## src/rtl/mult_feed_if.sv

```systemverilog
// Bundle of the operand push, multiplier and result pop signals around mult_feed_seq.
// master = environment side (operand source, multiplier, result sink); slave = mult_feed_seq.
interface mult_feed_if #(
    parameter int M_bits = 12,
    parameter int N_bits = 8,
    parameter int DEPTH  = 4
);
    logic                       in_valid;
    logic                       in_ready;
    logic [M_bits-1:0]          in_mpd;
    logic [N_bits-1:0]          in_mpr;
    logic [M_bits-1:0]          mpd;
    logic [N_bits-1:0]          mpr;
    logic                       start;
    logic                       busy;
    logic [M_bits+N_bits-1:0]   prod;
    logic                       res_valid;
    logic                       res_ready;
    logic [M_bits+N_bits-1:0]   res_prod;
    logic [$clog2(DEPTH):0]     count;

    modport master (
        output in_valid, in_mpd, in_mpr, busy, prod, res_ready,
        input  in_ready, mpd, mpr, start, res_valid, res_prod, count
    );

    modport slave (
        input  in_valid, in_mpd, in_mpr, busy, prod, res_ready,
        output in_ready, mpd, mpr, start, res_valid, res_prod, count
    );
endinterface

```

## src/rtl/mult_feed_seq.sv

```systemverilog
// Operand FIFO feeding an external sequential multiplier, one product in flight at a time.
// Define MULT_FEED_ZERO_BYPASS_EN to answer zero-operand pairs without using the multiplier.
module mult_feed_seq #(
    parameter int M_bits = 12,
    parameter int N_bits = 8,
    parameter int DEPTH  = 4
) (
    input  logic       clk,
    input  logic       reset,
    mult_feed_if.slave bus
);
    localparam int AW = $clog2(DEPTH);
    localparam int CW = AW + 1;
    localparam int PW = M_bits + N_bits;

    typedef enum logic [2:0] {IDLE, ISSUE, WAIT_HI, WAIT_LO, HOLD} state_t;

    state_t            state;
    state_t            state_nxt;
    logic [M_bits-1:0] mem_mpd [DEPTH];
    logic [N_bits-1:0] mem_mpr [DEPTH];
    logic [AW-1:0]     wr_ptr;
    logic [AW-1:0]     rd_ptr;
    logic [CW-1:0]     count_r;
    logic              wait_cnt;
    logic [M_bits-1:0] mpd_r;
    logic [N_bits-1:0] mpr_r;
    logic [PW-1:0]     res_prod_r;
    logic              res_valid_r;
    logic              push;
    logic              can_issue;
    logic              head_zero;
    logic              pop;
    logic              start_c;
    logic              cap_prod;
    logic              cap_zero;
    logic              res_clr;

    assign bus.in_ready  = (count_r != CW'(DEPTH));
    assign bus.count     = count_r;
    assign bus.mpd       = mpd_r;
    assign bus.mpr       = mpr_r;
    assign bus.start     = start_c;
    assign bus.res_valid = res_valid_r;
    assign bus.res_prod  = res_prod_r;

    assign push      = bus.in_valid && bus.in_ready;
    assign can_issue = (count_r != '0) && !bus.busy;

`ifdef MULT_FEED_ZERO_BYPASS_EN
    assign head_zero = (mem_mpd[rd_ptr] == '0) || (mem_mpr[rd_ptr] == '0);
`else
    assign head_zero = 1'b0;
`endif

    // Operand storage
    always_ff @(posedge clk) begin
        if (push) begin
            mem_mpd[wr_ptr] <= bus.in_mpd;
            mem_mpr[wr_ptr] <= bus.in_mpr;
        end
    end

    always_ff @(posedge clk) begin
        if (reset) begin
            wr_ptr  <= '0;
            rd_ptr  <= '0;
            count_r <= '0;
        end else begin
            if (push) wr_ptr <= wr_ptr + 1'b1;
            if (pop)  rd_ptr <= rd_ptr + 1'b1;
            case ({push, pop})
                2'b10:   count_r <= count_r + 1'b1;
                2'b01:   count_r <= count_r - 1'b1;
                default: count_r <= count_r;
            endcase
        end
    end

    // Sequencer state register
    always_ff @(posedge clk) begin
        if (reset) begin
            state    <= IDLE;
            wait_cnt <= 1'b0;
        end else begin
            state    <= state_nxt;
            wait_cnt <= (state == WAIT_HI);
        end
    end

    // A multiplier that never raises busy is taken as done after two WAIT_HI cycles.
    always_comb begin
        state_nxt = state;
        case (state)
            IDLE:    if (can_issue) state_nxt = head_zero ? HOLD : ISSUE;
            ISSUE:   state_nxt = WAIT_HI;
            WAIT_HI: begin
                if (bus.busy)    state_nxt = WAIT_LO;
                else if (wait_cnt) state_nxt = HOLD;
            end
            WAIT_LO: if (!bus.busy) state_nxt = HOLD;
            HOLD:    if (res_valid_r && bus.res_ready) state_nxt = IDLE;
            default: state_nxt = IDLE;
        endcase
    end

    always_comb begin
        pop      = 1'b0;
        start_c  = 1'b0;
        cap_prod = 1'b0;
        cap_zero = 1'b0;
        res_clr  = 1'b0;
        case (state)
            IDLE: begin
                pop      = can_issue;
                cap_zero = can_issue && head_zero;
            end
            ISSUE:   start_c  = 1'b1;
            WAIT_HI: cap_prod = !bus.busy && wait_cnt;
            WAIT_LO: cap_prod = !bus.busy;
            HOLD:    res_clr  = res_valid_r && bus.res_ready;
            default: ;
        endcase
    end

    // Operand and result registers
    always_ff @(posedge clk) begin
        if (reset) begin
            mpd_r       <= '0;
            mpr_r       <= '0;
            res_prod_r  <= '0;
            res_valid_r <= 1'b0;
        end else begin
            if (pop) begin
                mpd_r <= mem_mpd[rd_ptr];
                mpr_r <= mem_mpr[rd_ptr];
            end
            if (cap_prod) begin
                res_prod_r  <= bus.prod;
                res_valid_r <= 1'b1;
            end else if (cap_zero) begin
                res_prod_r  <= '0;
                res_valid_r <= 1'b1;
            end else if (res_clr) begin
                res_valid_r <= 1'b0;
            end
        end
    end
endmodule

```

## src/flat_wrapper.sv

```systemverilog
// flat-port wrapper written by rule: the top's interface ports become plain ports
module mult_feed_seq_flat 
#(
    parameter int M_bits = 12,
    parameter int N_bits = 8,
    parameter int DEPTH  = 4
)
  (clk, reset, bus_in_valid, bus_in_mpd, bus_in_mpr, bus_busy, bus_prod, bus_res_ready, bus_in_ready, bus_mpd, bus_mpr, bus_start, bus_res_valid, bus_res_prod, bus_count);
  mult_feed_if #(.M_bits(M_bits), .N_bits(N_bits), .DEPTH(DEPTH)) bus_i ();
  input  logic clk;
  input  logic reset;
  input wire logic [$bits(bus_i.in_valid)-1:0] bus_in_valid;
  input wire logic [$bits(bus_i.in_mpd)-1:0] bus_in_mpd;
  input wire logic [$bits(bus_i.in_mpr)-1:0] bus_in_mpr;
  input wire logic [$bits(bus_i.busy)-1:0] bus_busy;
  input wire logic [$bits(bus_i.prod)-1:0] bus_prod;
  input wire logic [$bits(bus_i.res_ready)-1:0] bus_res_ready;
  output wire logic [$bits(bus_i.in_ready)-1:0] bus_in_ready;
  output wire logic [$bits(bus_i.mpd)-1:0] bus_mpd;
  output wire logic [$bits(bus_i.mpr)-1:0] bus_mpr;
  output wire logic [$bits(bus_i.start)-1:0] bus_start;
  output wire logic [$bits(bus_i.res_valid)-1:0] bus_res_valid;
  output wire logic [$bits(bus_i.res_prod)-1:0] bus_res_prod;
  output wire logic [$bits(bus_i.count)-1:0] bus_count;
  assign bus_i.in_valid = bus_in_valid;
  assign bus_i.in_mpd = bus_in_mpd;
  assign bus_i.in_mpr = bus_in_mpr;
  assign bus_i.busy = bus_busy;
  assign bus_i.prod = bus_prod;
  assign bus_i.res_ready = bus_res_ready;
  assign bus_in_ready = bus_i.in_ready;
  assign bus_mpd = bus_i.mpd;
  assign bus_mpr = bus_i.mpr;
  assign bus_start = bus_i.start;
  assign bus_res_valid = bus_i.res_valid;
  assign bus_res_prod = bus_i.res_prod;
  assign bus_count = bus_i.count;
  mult_feed_seq #(.M_bits(M_bits), .N_bits(N_bits), .DEPTH(DEPTH)) u_core (.clk(clk), .reset(reset), .bus(bus_i));
endmodule
```

## config.mk

```make
export PLATFORM = ihp-sg13g2
export DESIGN_NAME = mult_feed_seq_flat
export DESIGN_NICKNAME = d
export VERILOG_FILES = /design/src/rtl/mult_feed_if.sv /design/src/rtl/mult_feed_seq.sv /design/src/flat_wrapper.sv
export SDC_FILE = /design/constraint.sdc
export NUM_CORES = 1
export LEC_CHECK = 0
export BUFFER_PORTS_ARGS = -buffer_cell sg13g2_buf_2
export CAP_MARGIN = 20
export CORE_UTILIZATION = 55
export DETAILED_ROUTE_END_ITERATION = 8
export HOLD_SLACK_MARGIN = 0.12
export MAX_ROUTING_LAYER = Metal4
export PLACE_DENSITY = 0.8
export SYNTH_ARGS = -nofsm -noshare
export SYNTH_HDL_FRONTEND = slang
export SYNTH_SLANG_ARGS = --single-unit
```

## constraint.sdc

```tcl
create_clock -name clk -period 2.92 [get_ports clk]
set_input_delay 0.146 -clock clk [delete_from_list [all_inputs] [get_ports clk]]
set_output_delay 0.146 -clock clk [all_outputs]
set_load 0.02 [all_outputs]
```

==> results.py, run 1 <==
metrics = {
    "status": {
        "outcome": "complete, but fails checks",
        "violations": "fanout limit",
    },
    "drt": {
        "vias_per_cell": 5.459,
        "ant_nets": 0,
        "wl_metal3_um": 8965,
        "drc": 0,
        "routed_wl_um": 20580,
        "wl_metal2_um": 11360,
        "route.metal4.wl_um": 255,
        "vias": 4198,
        "drt_pre_antenna_iters": 4,
        "drt_iter0_drc": 196,
        "routedWlPerCell_um": 26.77,
    },
    "timing": {
        "final_critical_path_setup_slack_ns": 1.075,
        "rsz0062_at_grt": "false",
        "hold_violations": 0,
        "drv_fanout": 1,
        "finalSetupTns_ns": 0,
        "fin_crit_ns": 1.845,
        "max_slew_margin_pct": 74.40,
        "hold_ws_ns": 0.1464,
        "setup_violations": 0,
        "period_share_pct": 63.17,
        "slew_viol_final": 0,
        "max_freq_mhz": 542.1,
        "finalClockSkew_ns": 0.008658,
        "worst_pin_slew_ns": 0.6419,
    },
    "worst_setup_path": {
        "path_class": "reg -> reg",
        "crit_family": "buffers and inverters",
        "worst_path_max_delay_cell": "nor4_1",
        "start_kind": "flop",
        "cp_slowest_stage_delay_ns": 0.53,
        "arrival_ns": 2.09,
        "crit_chain": "inv_1 > nor4_1 > buf_1 > nand2_1 > a21oi_1 > dlygate4sd3_1",
        "end_kind": "flop",
        "cp_num_buf_inv": 3,
        "required_ns": 3.16,
        "worst-path-max-fanout": 8,
    },
    "layout": {
        "fin_cells": 769,
        "final_cell_mix": "132 x dfrbpq_1, 132 x tiehi, 95 x buf_2",
        "area_growth_pct": 31.74,
        "ff_latch_area_mm2": 0.006467,
        "diodes": 0,
        "fin_nets": 812,
        "fin_util_pct": 74.09,
        "drive_above_1_share_pct": 24.58,
        "multi_input_area_mm2": 0.003984,
        "fillers": 758,
    },
    "global_route": {
        "grt_max_degree": 17,
        "track_usage_pct": 12.59,
        "grt_pass1_vias": 4594,
        "grt_pass1_wl_um": 32280,
        "grt_antenna_before_repair": 0,
        "gr-total-overflow": 0,
    },
    "logic_synthesis": {
        "synth_mux_area_share_pct": 19.99,
        "synth_area_mm2": 0.01117,
        "synth_seq_cells": 132,
        "synth.distinct_cells": 35,
        "synth_comb_area_leader": "multiplexers",
        "seq_area_frac_synth_pct": 57.87,
        "avgSynthCellArea_um2": 24.40,
        "synth_xor_xnor_area_share_pct": 0.3897,
        "synth_area_leaders": "dfrbpq_1 58%, mux2_1 13%, mux4_1 6.8%, buf_8 3.2%, nand2_1 2.9%",
        "synth-compound-area-share_pct": 5.244,
        "yosysWarnings": 1,
        "synthSimpleGateAreaFrac_pct": 10.03,
        "synth_cells": 458,
        "synth_top_area_share_pct": 57.87,
        "yosys.area.top_type": "dfrbpq_1",
        "synth_ff_type": "dfrbpq_1",
    },
    "clock_network": {
        "clock_path_buffers": 3,
        "cts_resized": 0,
        "cts.sinks": 132,
        "cts_tree": "done",
        "insertion_delay_ns": 0.37,
        "path_clk_slew_ns": 0.02,
        "root_buffer": "buf_8",
        "cts_setup_buffers": 0,
        "holdBufCountCts": 43,
        "numCtsBuffers": 49,
        "htree_levels": 5,
    },
    "placed_design": {
        "placedCellCount": 673,
        "dp_hpwl_um": 14330,
        "dpl_worst_slack_ns": 1.203,
        "io_buffers": 90,
        "place_congestion": 0.5868,
    },
    "floorplanning": {
        "ios": 91,
        "fp.dieArea_mm2": 0.03152,
        "design.core.area_mm2": 0.01987,
        "row_count": 37,
        "dieHeight_um": 177.5,
        "fp.dieW_um": 177.5,
        "start_util_pct": 56.24,
        "taps": 0,
    },
    "pwr": {
        "power.leakage_nw": 455.9,
        "ir_drop_mv": 7.987,
        "power_density_mw_per_mm2": 399.5,
    },
    "run": {
        "max-cap-violations": 0,
    },
    "hold_path": {
        "hold_class": "in -> reg",
    },
}
-- tightest hold or removal path, cell delays in order --
cell	delay, ns
buf_2	0.09
nand3_1	0.07
a21o_1	0.11
a21oi_1	0.05
-- cells in the mapped netlist (2+ instances only) --
library cell,instances
and2_1,3
buf_1,2
mux2_1,80
nand2b_1,23
a21oi_1,26
nor3_1,7
xnor2_1,2
dfrbpq_1,132
a21oi_2,20
buf_2,14
nand3_1,6
nor2_1,10
nor4_1,2
buf_4,2
mux4_1,20
buf_16,3
inv_1,5
buf_8,15
nand2_2,21
nand2_1,45
dlygate4sd2_1,2
nor2b_1,2
o21ai_1,4
-- stage by stage --
step / area [um2] / power [mW]
final: 14720 / 5.882
after floorplan: 12130 / 3.446
after CTS: 14720 / 5.897
after detailed placement: 12490 / 3.570
after global placement: 12490 / 3.542
after global routing: 14720 / 6.068
-- final cells by class --
cell class	count	area share [%]
sequential	132	43.92
multi-input combinational	282	27.06
timing repair buffer	165	11.95
clock buffer	49	10.22
tie	132	6.507
inverter	5	0.1849
clock inverter	4	0.1479
-- where the power goes --
group | total, mW | internal (mW) | switching (mW)
Clock | 2.28 | 1.62 | 0.656
Sequential | 3.06 | 2.92 | 0.139
Combinational | 0.538 | 0.329 | 0.209
-- flip-flops by register name, indices dropped and copies added (netlist names), 3 cells and up --
name / flops
u_core.state: 3
u_core.bus.res_prod: 20
u_core.bus.count: 3
u_core.bus.mpd: 12
u_core.mem_mpr: 32
u_core.bus.mpr: 8
u_core.mem_mpd: 48
-- kinds of logic after synthesis --
logic type / count (synthesis)
compound gates: 52
xor+xnor: 3
buf+inv: 43
flops: 132
mux: 101
other cells: 1
simple gates: 126
-- routing by layer --
metal	global-route usage, %	share of wire, %	vias to the layer above
Metal5	-	0	-
Metal4	0.1436	1.2	0
Metal3	14.20	44	46
Metal2	22.95	55	1936
Metal1	-	-	2216
-- path summary, 6_finish.rpt --
check | end | slack (ns) | start | depth (start not counted)
hold / removal | u_core.bus.count[1] | 0.15 | bus_in_valid | 4
setup / recovery | u_core.bus.res_prod[17] | 1.08 | u_core.state[1] | 6
hold reg to reg | u_core.bus.mpr[3] | 0.30 | u_core.bus.mpr[3] | 2
setup reg to reg | u_core.bus.res_prod[17] | 1.08 | u_core.state[1] | 6
Power figures use the tool's default switching activity.
==> run 2, diff against run 1 <==
--- a/config.mk
+++ b/config.mk
@@ -7,11 +7,11 @@
 export LEC_CHECK = 0
 export BUFFER_PORTS_ARGS = -buffer_cell sg13g2_buf_2
 export CAP_MARGIN = 20
-export CORE_UTILIZATION = 55
+export CORE_UTILIZATION = 52
 export DETAILED_ROUTE_END_ITERATION = 8
 export HOLD_SLACK_MARGIN = 0.12
 export MAX_ROUTING_LAYER = Metal4
-export PLACE_DENSITY = 0.8
+export PLACE_DENSITY = 0.79
 export SYNTH_ARGS = -nofsm -noshare
 export SYNTH_HDL_FRONTEND = slang
 export SYNTH_SLANG_ARGS = --single-unit
==> constraint.sdc (replaced) <==
create_clock -name clk -period 1.6 [get_ports clk]
set_input_delay 0.08 -clock clk [delete_from_list [all_inputs] [get_ports clk]]
set_output_delay 0.08 -clock clk [all_outputs]
set_load 0.02 [all_outputs]
==> results.py, run 2 (synthesized netlist as in run 1, its figures left out) <==
metrics = {
    "status": {
        "outcome": "complete, but fails checks",
        "violations": "fanout limit",
    },
    "floorplanning": {
        "fp.dieArea_mm2": 0.03298,
        "design.core.area_mm2": 0.02096,
        "dieHeight_um": 181.6,
        "taps": 0,
        "start_util_pct": 53.32,
        "row_count": 38,
        "fp.dieW_um": 181.6,
        "ios": 91,
    },
    "global_route": {
        "track_usage_pct": 11.94,
        "grt_pass1_vias": 4655,
        "grt_max_degree": 17,
        "grt_antenna_before_repair": 0,
        "grt_pass1_wl_um": 32530,
        "gr-total-overflow": 0,
    },
    "worst_setup_path": {
        "required_ns": 1.84,
        "worst-path-max-fanout": 7,
        "worst_path_max_delay_cell": "dlygate4sd3_1",
        "crit_family": "buffers and inverters",
        "start_kind": "flop",
        "path_common_cell": "buf_2",
        "arrival_ns": 1.71,
        "cp_slowest_stage_delay_ns": 0.39,
        "path_class": "reg -> reg",
        "end_kind": "flop",
        "crit_chain": "inv_1 > nor4_1 > buf_2 > buf_1 > buf_2 > nand2b_1 > a21oi_1 > dlygate4sd3_1",
        "cp_num_buf_inv": 5,
    },
    "layout": {
        "fin_cells": 780,
        "largest_reg_flops": 48,
        "fillers": 854,
        "final_common_cell": "tiehi",
        "fin_nets": 823,
        "diodes": 0,
        "top_register": "u_core.mem_mpd",
        "drive_above_1_share_pct": 25.77,
        "final_cell_mix": "132 x tiehi, 130 x dfrbpq_1, 103 x buf_2",
        "area_growth_pct": 32.83,
    },
    "timing": {
        "worst_pin_slew_ns": 0.3812,
        "finalClockSkew_ns": 0.005642,
        "finalSetupTns_ns": 0,
        "max_slew_margin_pct": 84.80,
        "max_freq_mhz": 682.4,
        "rsz0062_at_grt": "false",
        "slew_viol_final": 0,
        "drv_fanout": 1,
        "hold_ws_ns": 0.2433,
        "fin_crit_ns": 1.465,
        "hold_violations": 0,
        "period_share_pct": 91.59,
        "setup_violations": 0,
    },
    "placed_design": {
        "dp_hpwl_um": 14550,
        "placedCellCount": 683,
        "place_congestion": 0.6590,
        "io_buffers": 90,
    },
    "drt": {
        "wl_metal3_um": 8523,
        "routedWlPerCell_um": 26.58,
        "route.metal4.wl_um": 289,
        "drt_pre_antenna_iters": 5,
        "vias": 4274,
        "drc": 0,
        "drt_iter0_drc": 146,
        "vias_per_cell": 5.479,
        "wl_metal2_um": 11920,
        "routed_wl_um": 20730,
        "ant_nets": 0,
    },
    "clock_network": {
        "clock_path_buffers": 3,
        "cts.sinks": 132,
        "cts_setup_buffers": 0,
        "numCtsBuffers": 49,
        "insertion_delay_ns": 0.36,
        "path_clk_slew_ns": 0.02,
        "cts_tree": "done",
        "root_buffer": "buf_8",
        "htree_levels": 5,
    },
    "pwr": {
        "power.leakage_nw": 515.3,
        "power_density_mw_per_mm2": 724.0,
        "ir_drop_mv": 38.14,
    },
    "hold_path": {
        "hold_class": "in -> reg",
    },
    "run": {
        "max-cap-violations": 0,
    },
}
run 2: changes by cell type in the layout (fill, tap and decap cells not counted):
| cell | delta |
|---|---|
| buf_2 | +8 |
| dfrbpq_1 | -2 |
| dfrbpq_2 | +2 |
| dlygate4sd3_1 | +1 |
| buf_4 | +2 |
run 2: routing by layer:
metal / vias up / share of wire (%) / global-route usage, %
Metal1: 2234 / - / -
Metal2: 1995 / 57 / 22.94
Metal3: 45 / 41 / 12.54
Metal4: 0 / 1.4 / 0.1635
Metal5: - / 0 / -
run 2: tightest hold or removal path, delay by kind of cell:
kind	cells	cell delay (ns)
buffers and inverters	2	0.44
AO/OA/AOI/OAI	1	0.04
run 2: cell type report:
cell class	count	area [um2]	share of cell area, %
sequential	132	6470	43.59
timing repair buffer	176	1878	12.65
clock inverter	4	21.77	0.1467
multi-input combinational	282	3984	26.84
clock buffer	49	1504	10.13
inverter	5	27.22	0.1834
tie	132	958.0	6.454
run 2: path summary, 6_finish.rpt:
check	start	endpoint	slack, ns	depth (start not counted)
setup / recovery	u_core.state[1]	u_core.bus.res_prod[1]	0.13	8
hold reg to reg	u_core.bus.res_prod[9]	u_core.bus.res_prod[9]	0.30	2
hold / removal	reset	u_core.bus.res_prod[9]	0.24	3
setup reg to reg	u_core.state[1]	u_core.bus.res_prod[1]	0.13	8
run 2: metrics by stage:
stage	total power [mW]	util (%)	cell area, um2	setup WS [ns]
6_report	10.75	70.82	14840	0.1345
5_1_grt	11.06	70.82	14840	0.02978
4_1_cts	10.77	70.78	14840	0.05378
3_5_place_dp	6.518	60.08	12590	0.1677
3_3_place_gp	6.458	60.08	12590	0.2475
2_1_floorplan	6.289	-	12130	0.4717
run 2: timing repair:
item	in CTS	in global routing
endpoints found under the setup margin	0	1
resized for setup	0	4
hold endpoints to repair	108	0
hold buffers	44	0
run 2: power breakdown:
| group | internal, mW | switching (mW) | total (mW) |
|---|---|---|---|
| logic | 0.606 | 0.389 | 0.996 |
| registers | 5.34 | 0.244 | 5.58 |
| clock network | 2.96 | 1.21 | 4.17 |
| total | 8.91 | 1.84 | 10.7 |
==> run 3, diff against run 2 <==
--- a/config.mk
+++ b/config.mk
@@ -7,11 +7,11 @@
 export LEC_CHECK = 0
 export BUFFER_PORTS_ARGS = -buffer_cell sg13g2_buf_2
 export CAP_MARGIN = 20
-export CORE_UTILIZATION = 52
+export CORE_UTILIZATION = 55
 export DETAILED_ROUTE_END_ITERATION = 8
 export HOLD_SLACK_MARGIN = 0.12
 export MAX_ROUTING_LAYER = Metal4
-export PLACE_DENSITY = 0.79
+export PLACE_DENSITY = 0.8
 export SYNTH_ARGS = -nofsm -noshare
 export SYNTH_HDL_FRONTEND = slang
 export SYNTH_SLANG_ARGS = --single-unit
==> constraint.sdc (replaced) <==
create_clock -name clk -period 1.9 [get_ports clk]
set_input_delay 0.095 -clock clk [delete_from_list [all_inputs] [get_ports clk]]
set_output_delay 0.095 -clock clk [all_outputs]
set_load 0.02 [all_outputs]
==> results.py, run 3 (synthesized netlist as in run 1, its figures left out) <==
metrics = {
    "placed_design": {
        "dp_hpwl_um": 14320,
        "placedCellCount": 677,
        "place_congestion": 0.5760,
        "dpl_worst_slack_ns": 0.3647,
        "io_buffers": 90,
    },
    "timing": {
        "final_critical_path_setup_slack_ns": 0.1950,
        "finalClockSkew_ns": 0.01396,
        "hold_violations": 0,
        "max_freq_mhz": 586.5,
        "drv_fanout": 1,
        "worst_pin_slew_ns": 0.4430,
        "setup_violations": 0,
        "slew_viol_final": 0,
        "max_slew_margin_pct": 82.33,
        "fin_crit_ns": 1.705,
        "finalSetupTns_ns": 0,
        "rsz0062_at_grt": "false",
        "period_share_pct": 89.74,
    },
    "worst_setup_path": {
        "start_kind": "flop",
        "crit_chain": "inv_1 > nor4_1 > buf_2 > buf_1 > buf_1 > nand2b_1 > a21oi_1 > dlygate4sd3_1",
        "worst_path_max_delay_cell": "dlygate4sd3_1",
        "path_common_cell": "buf_1",
        "end_kind": "flop",
        "crit_family": "buffers and inverters",
        "arrival_ns": 1.94,
        "path_class": "reg -> reg",
        "cp_slowest_stage_delay_ns": 0.39,
        "worst-path-max-fanout": 8,
        "cp_num_buf_inv": 5,
        "required_ns": 2.14,
    },
    "drt": {
        "wl_metal3_um": 8765,
        "vias": 4288,
        "drt_iter0_drc": 233,
        "wl_metal2_um": 12090,
        "routedWlPerCell_um": 27.27,
        "vias_per_cell": 5.490,
        "drt_pre_antenna_iters": 4,
        "route.metal4.wl_um": 442,
        "ant_nets": 0,
        "routed_wl_um": 21300,
        "drc": 0,
    },
    "status": {
        "outcome": "complete, but fails checks",
        "violations": "fanout limit",
    },
    "floorplanning": {
        "ios": 91,
        "dieHeight_um": 177.5,
        "fp.dieArea_mm2": 0.03152,
        "row_count": 37,
        "start_util_pct": 56.24,
        "taps": 0,
        "design.core.area_mm2": 0.01987,
        "fp.dieW_um": 177.5,
    },
    "pwr": {
        "power.leakage_nw": 441.9,
        "ir_drop_mv": 13.32,
        "power_density_mw_per_mm2": 607.6,
    },
    "layout": {
        "diodes": 0,
        "drive_above_1_share_pct": 24.33,
        "area_growth_pct": 33.19,
        "fin_cells": 781,
        "top_register": "u_core.mem_mpd",
        "final_cell_mix": "132 x dfrbpq_1, 132 x tiehi, 96 x buf_2",
        "largest_reg_flops": 48,
        "fin_nets": 824,
    },
    "global_route": {
        "grt_pass1_vias": 4732,
        "grt_max_degree": 17,
        "track_usage_pct": 12.98,
        "grt_antenna_before_repair": 0,
        "grt_pass1_wl_um": 33580,
        "gr-total-overflow": 0,
    },
    "clock_network": {
        "insertion_delay_ns": 0.37,
        "cts_tree": "done",
        "path_clk_slew_ns": 0.02,
        "numCtsBuffers": 49,
        "htree_levels": 5,
        "cts.sinks": 132,
        "cts_setup_buffers": 0,
        "root_buffer": "buf_8",
        "clock_path_buffers": 3,
    },
    "hold_path": {
        "hold_class": "in -> reg",
    },
    "run": {
        "max-cap-violations": 0,
    },
}
-- run 3: cell count changes in the layout (fill, tap and decap cells not counted), sizes merged --
| cell | delta |
|---|---|
| dlygate4sd3 | +7 |
| buf | -6 |
-- run 3: area by class of cell --
| class | instances | area, um2 |
|---|---|---|
| multi-input cells | 282 | 3984 |
| flip-flops and latches | 132 | 6467 |
| repair buffers | 177 | 1921 |
| tie cells | 132 | 958.0 |
| inverters | 5 | 27.22 |
| fillers | 774 | 4988 |
| clock buffers | 49 | 1504 |
| clock inverters | 4 | 21.77 |
-- run 3: path summary, 6_finish.rpt --
check	from	endpoint	slack [ns]	cells after the start
min	bus_prod[15]	u_core.bus.res_prod[15]	0.30	4
min reg2reg	u_core.bus.mpr[1]	u_core.bus.mpr[1]	0.30	2
max reg2reg	u_core.state[1]	u_core.bus.res_prod[6]	0.19	8
max	u_core.state[1]	u_core.bus.res_prod[6]	0.19	8
-- run 3: layer usage --
| metal | track usage (%) | vias to the layer above | share of wire, % |
|---|---|---|---|
| Metal1 | - | 2240 | - |
| Metal3 | 13.74 | 85 | 41 |
| Metal2 | 24.79 | 1963 | 57 |
| Metal4 | 0.1724 | 0 | 2.1 |
| Metal5 | - | - | 0 |
-- run 3: power breakdown --
part | internal [mW] | switching [mW]
clock network | 2.50 | 1.01
registers | 4.49 | 0.202
logic | 0.510 | 0.331
-- run 3: tightest hold or removal path, cell delays in order --
cell and delay [ns]:
dlygate4sd3_1 0.36, buf_2 0.08, nand2_1 0.04, a21oi_1 0.05
-- run 3: stage by stage --
stage | area (um2) | power, mW | hold slack (ns) | utilization [%]
global route | 14880 | 9.325 | 0.2862 | 74.90
CTS | 14880 | 9.062 | 0.2731 | 74.89
global placement | 12520 | 5.436 | 0.2666 | 63.02
finish | 14880 | 9.044 | 0.2964 | 74.90
detailed placement | 12520 | 5.487 | 0.2748 | 63.02
floorplan | 12130 | 5.296 | 0.1962 | -
-- run 3: timing repair --
action / 4_1_cts / 5_1_grt
hold buffers: 51 / 0
gates resized for setup: 0 / 1
setup endpoints to repair: 0 / 1
hold endpoints to repair: 109 / 0
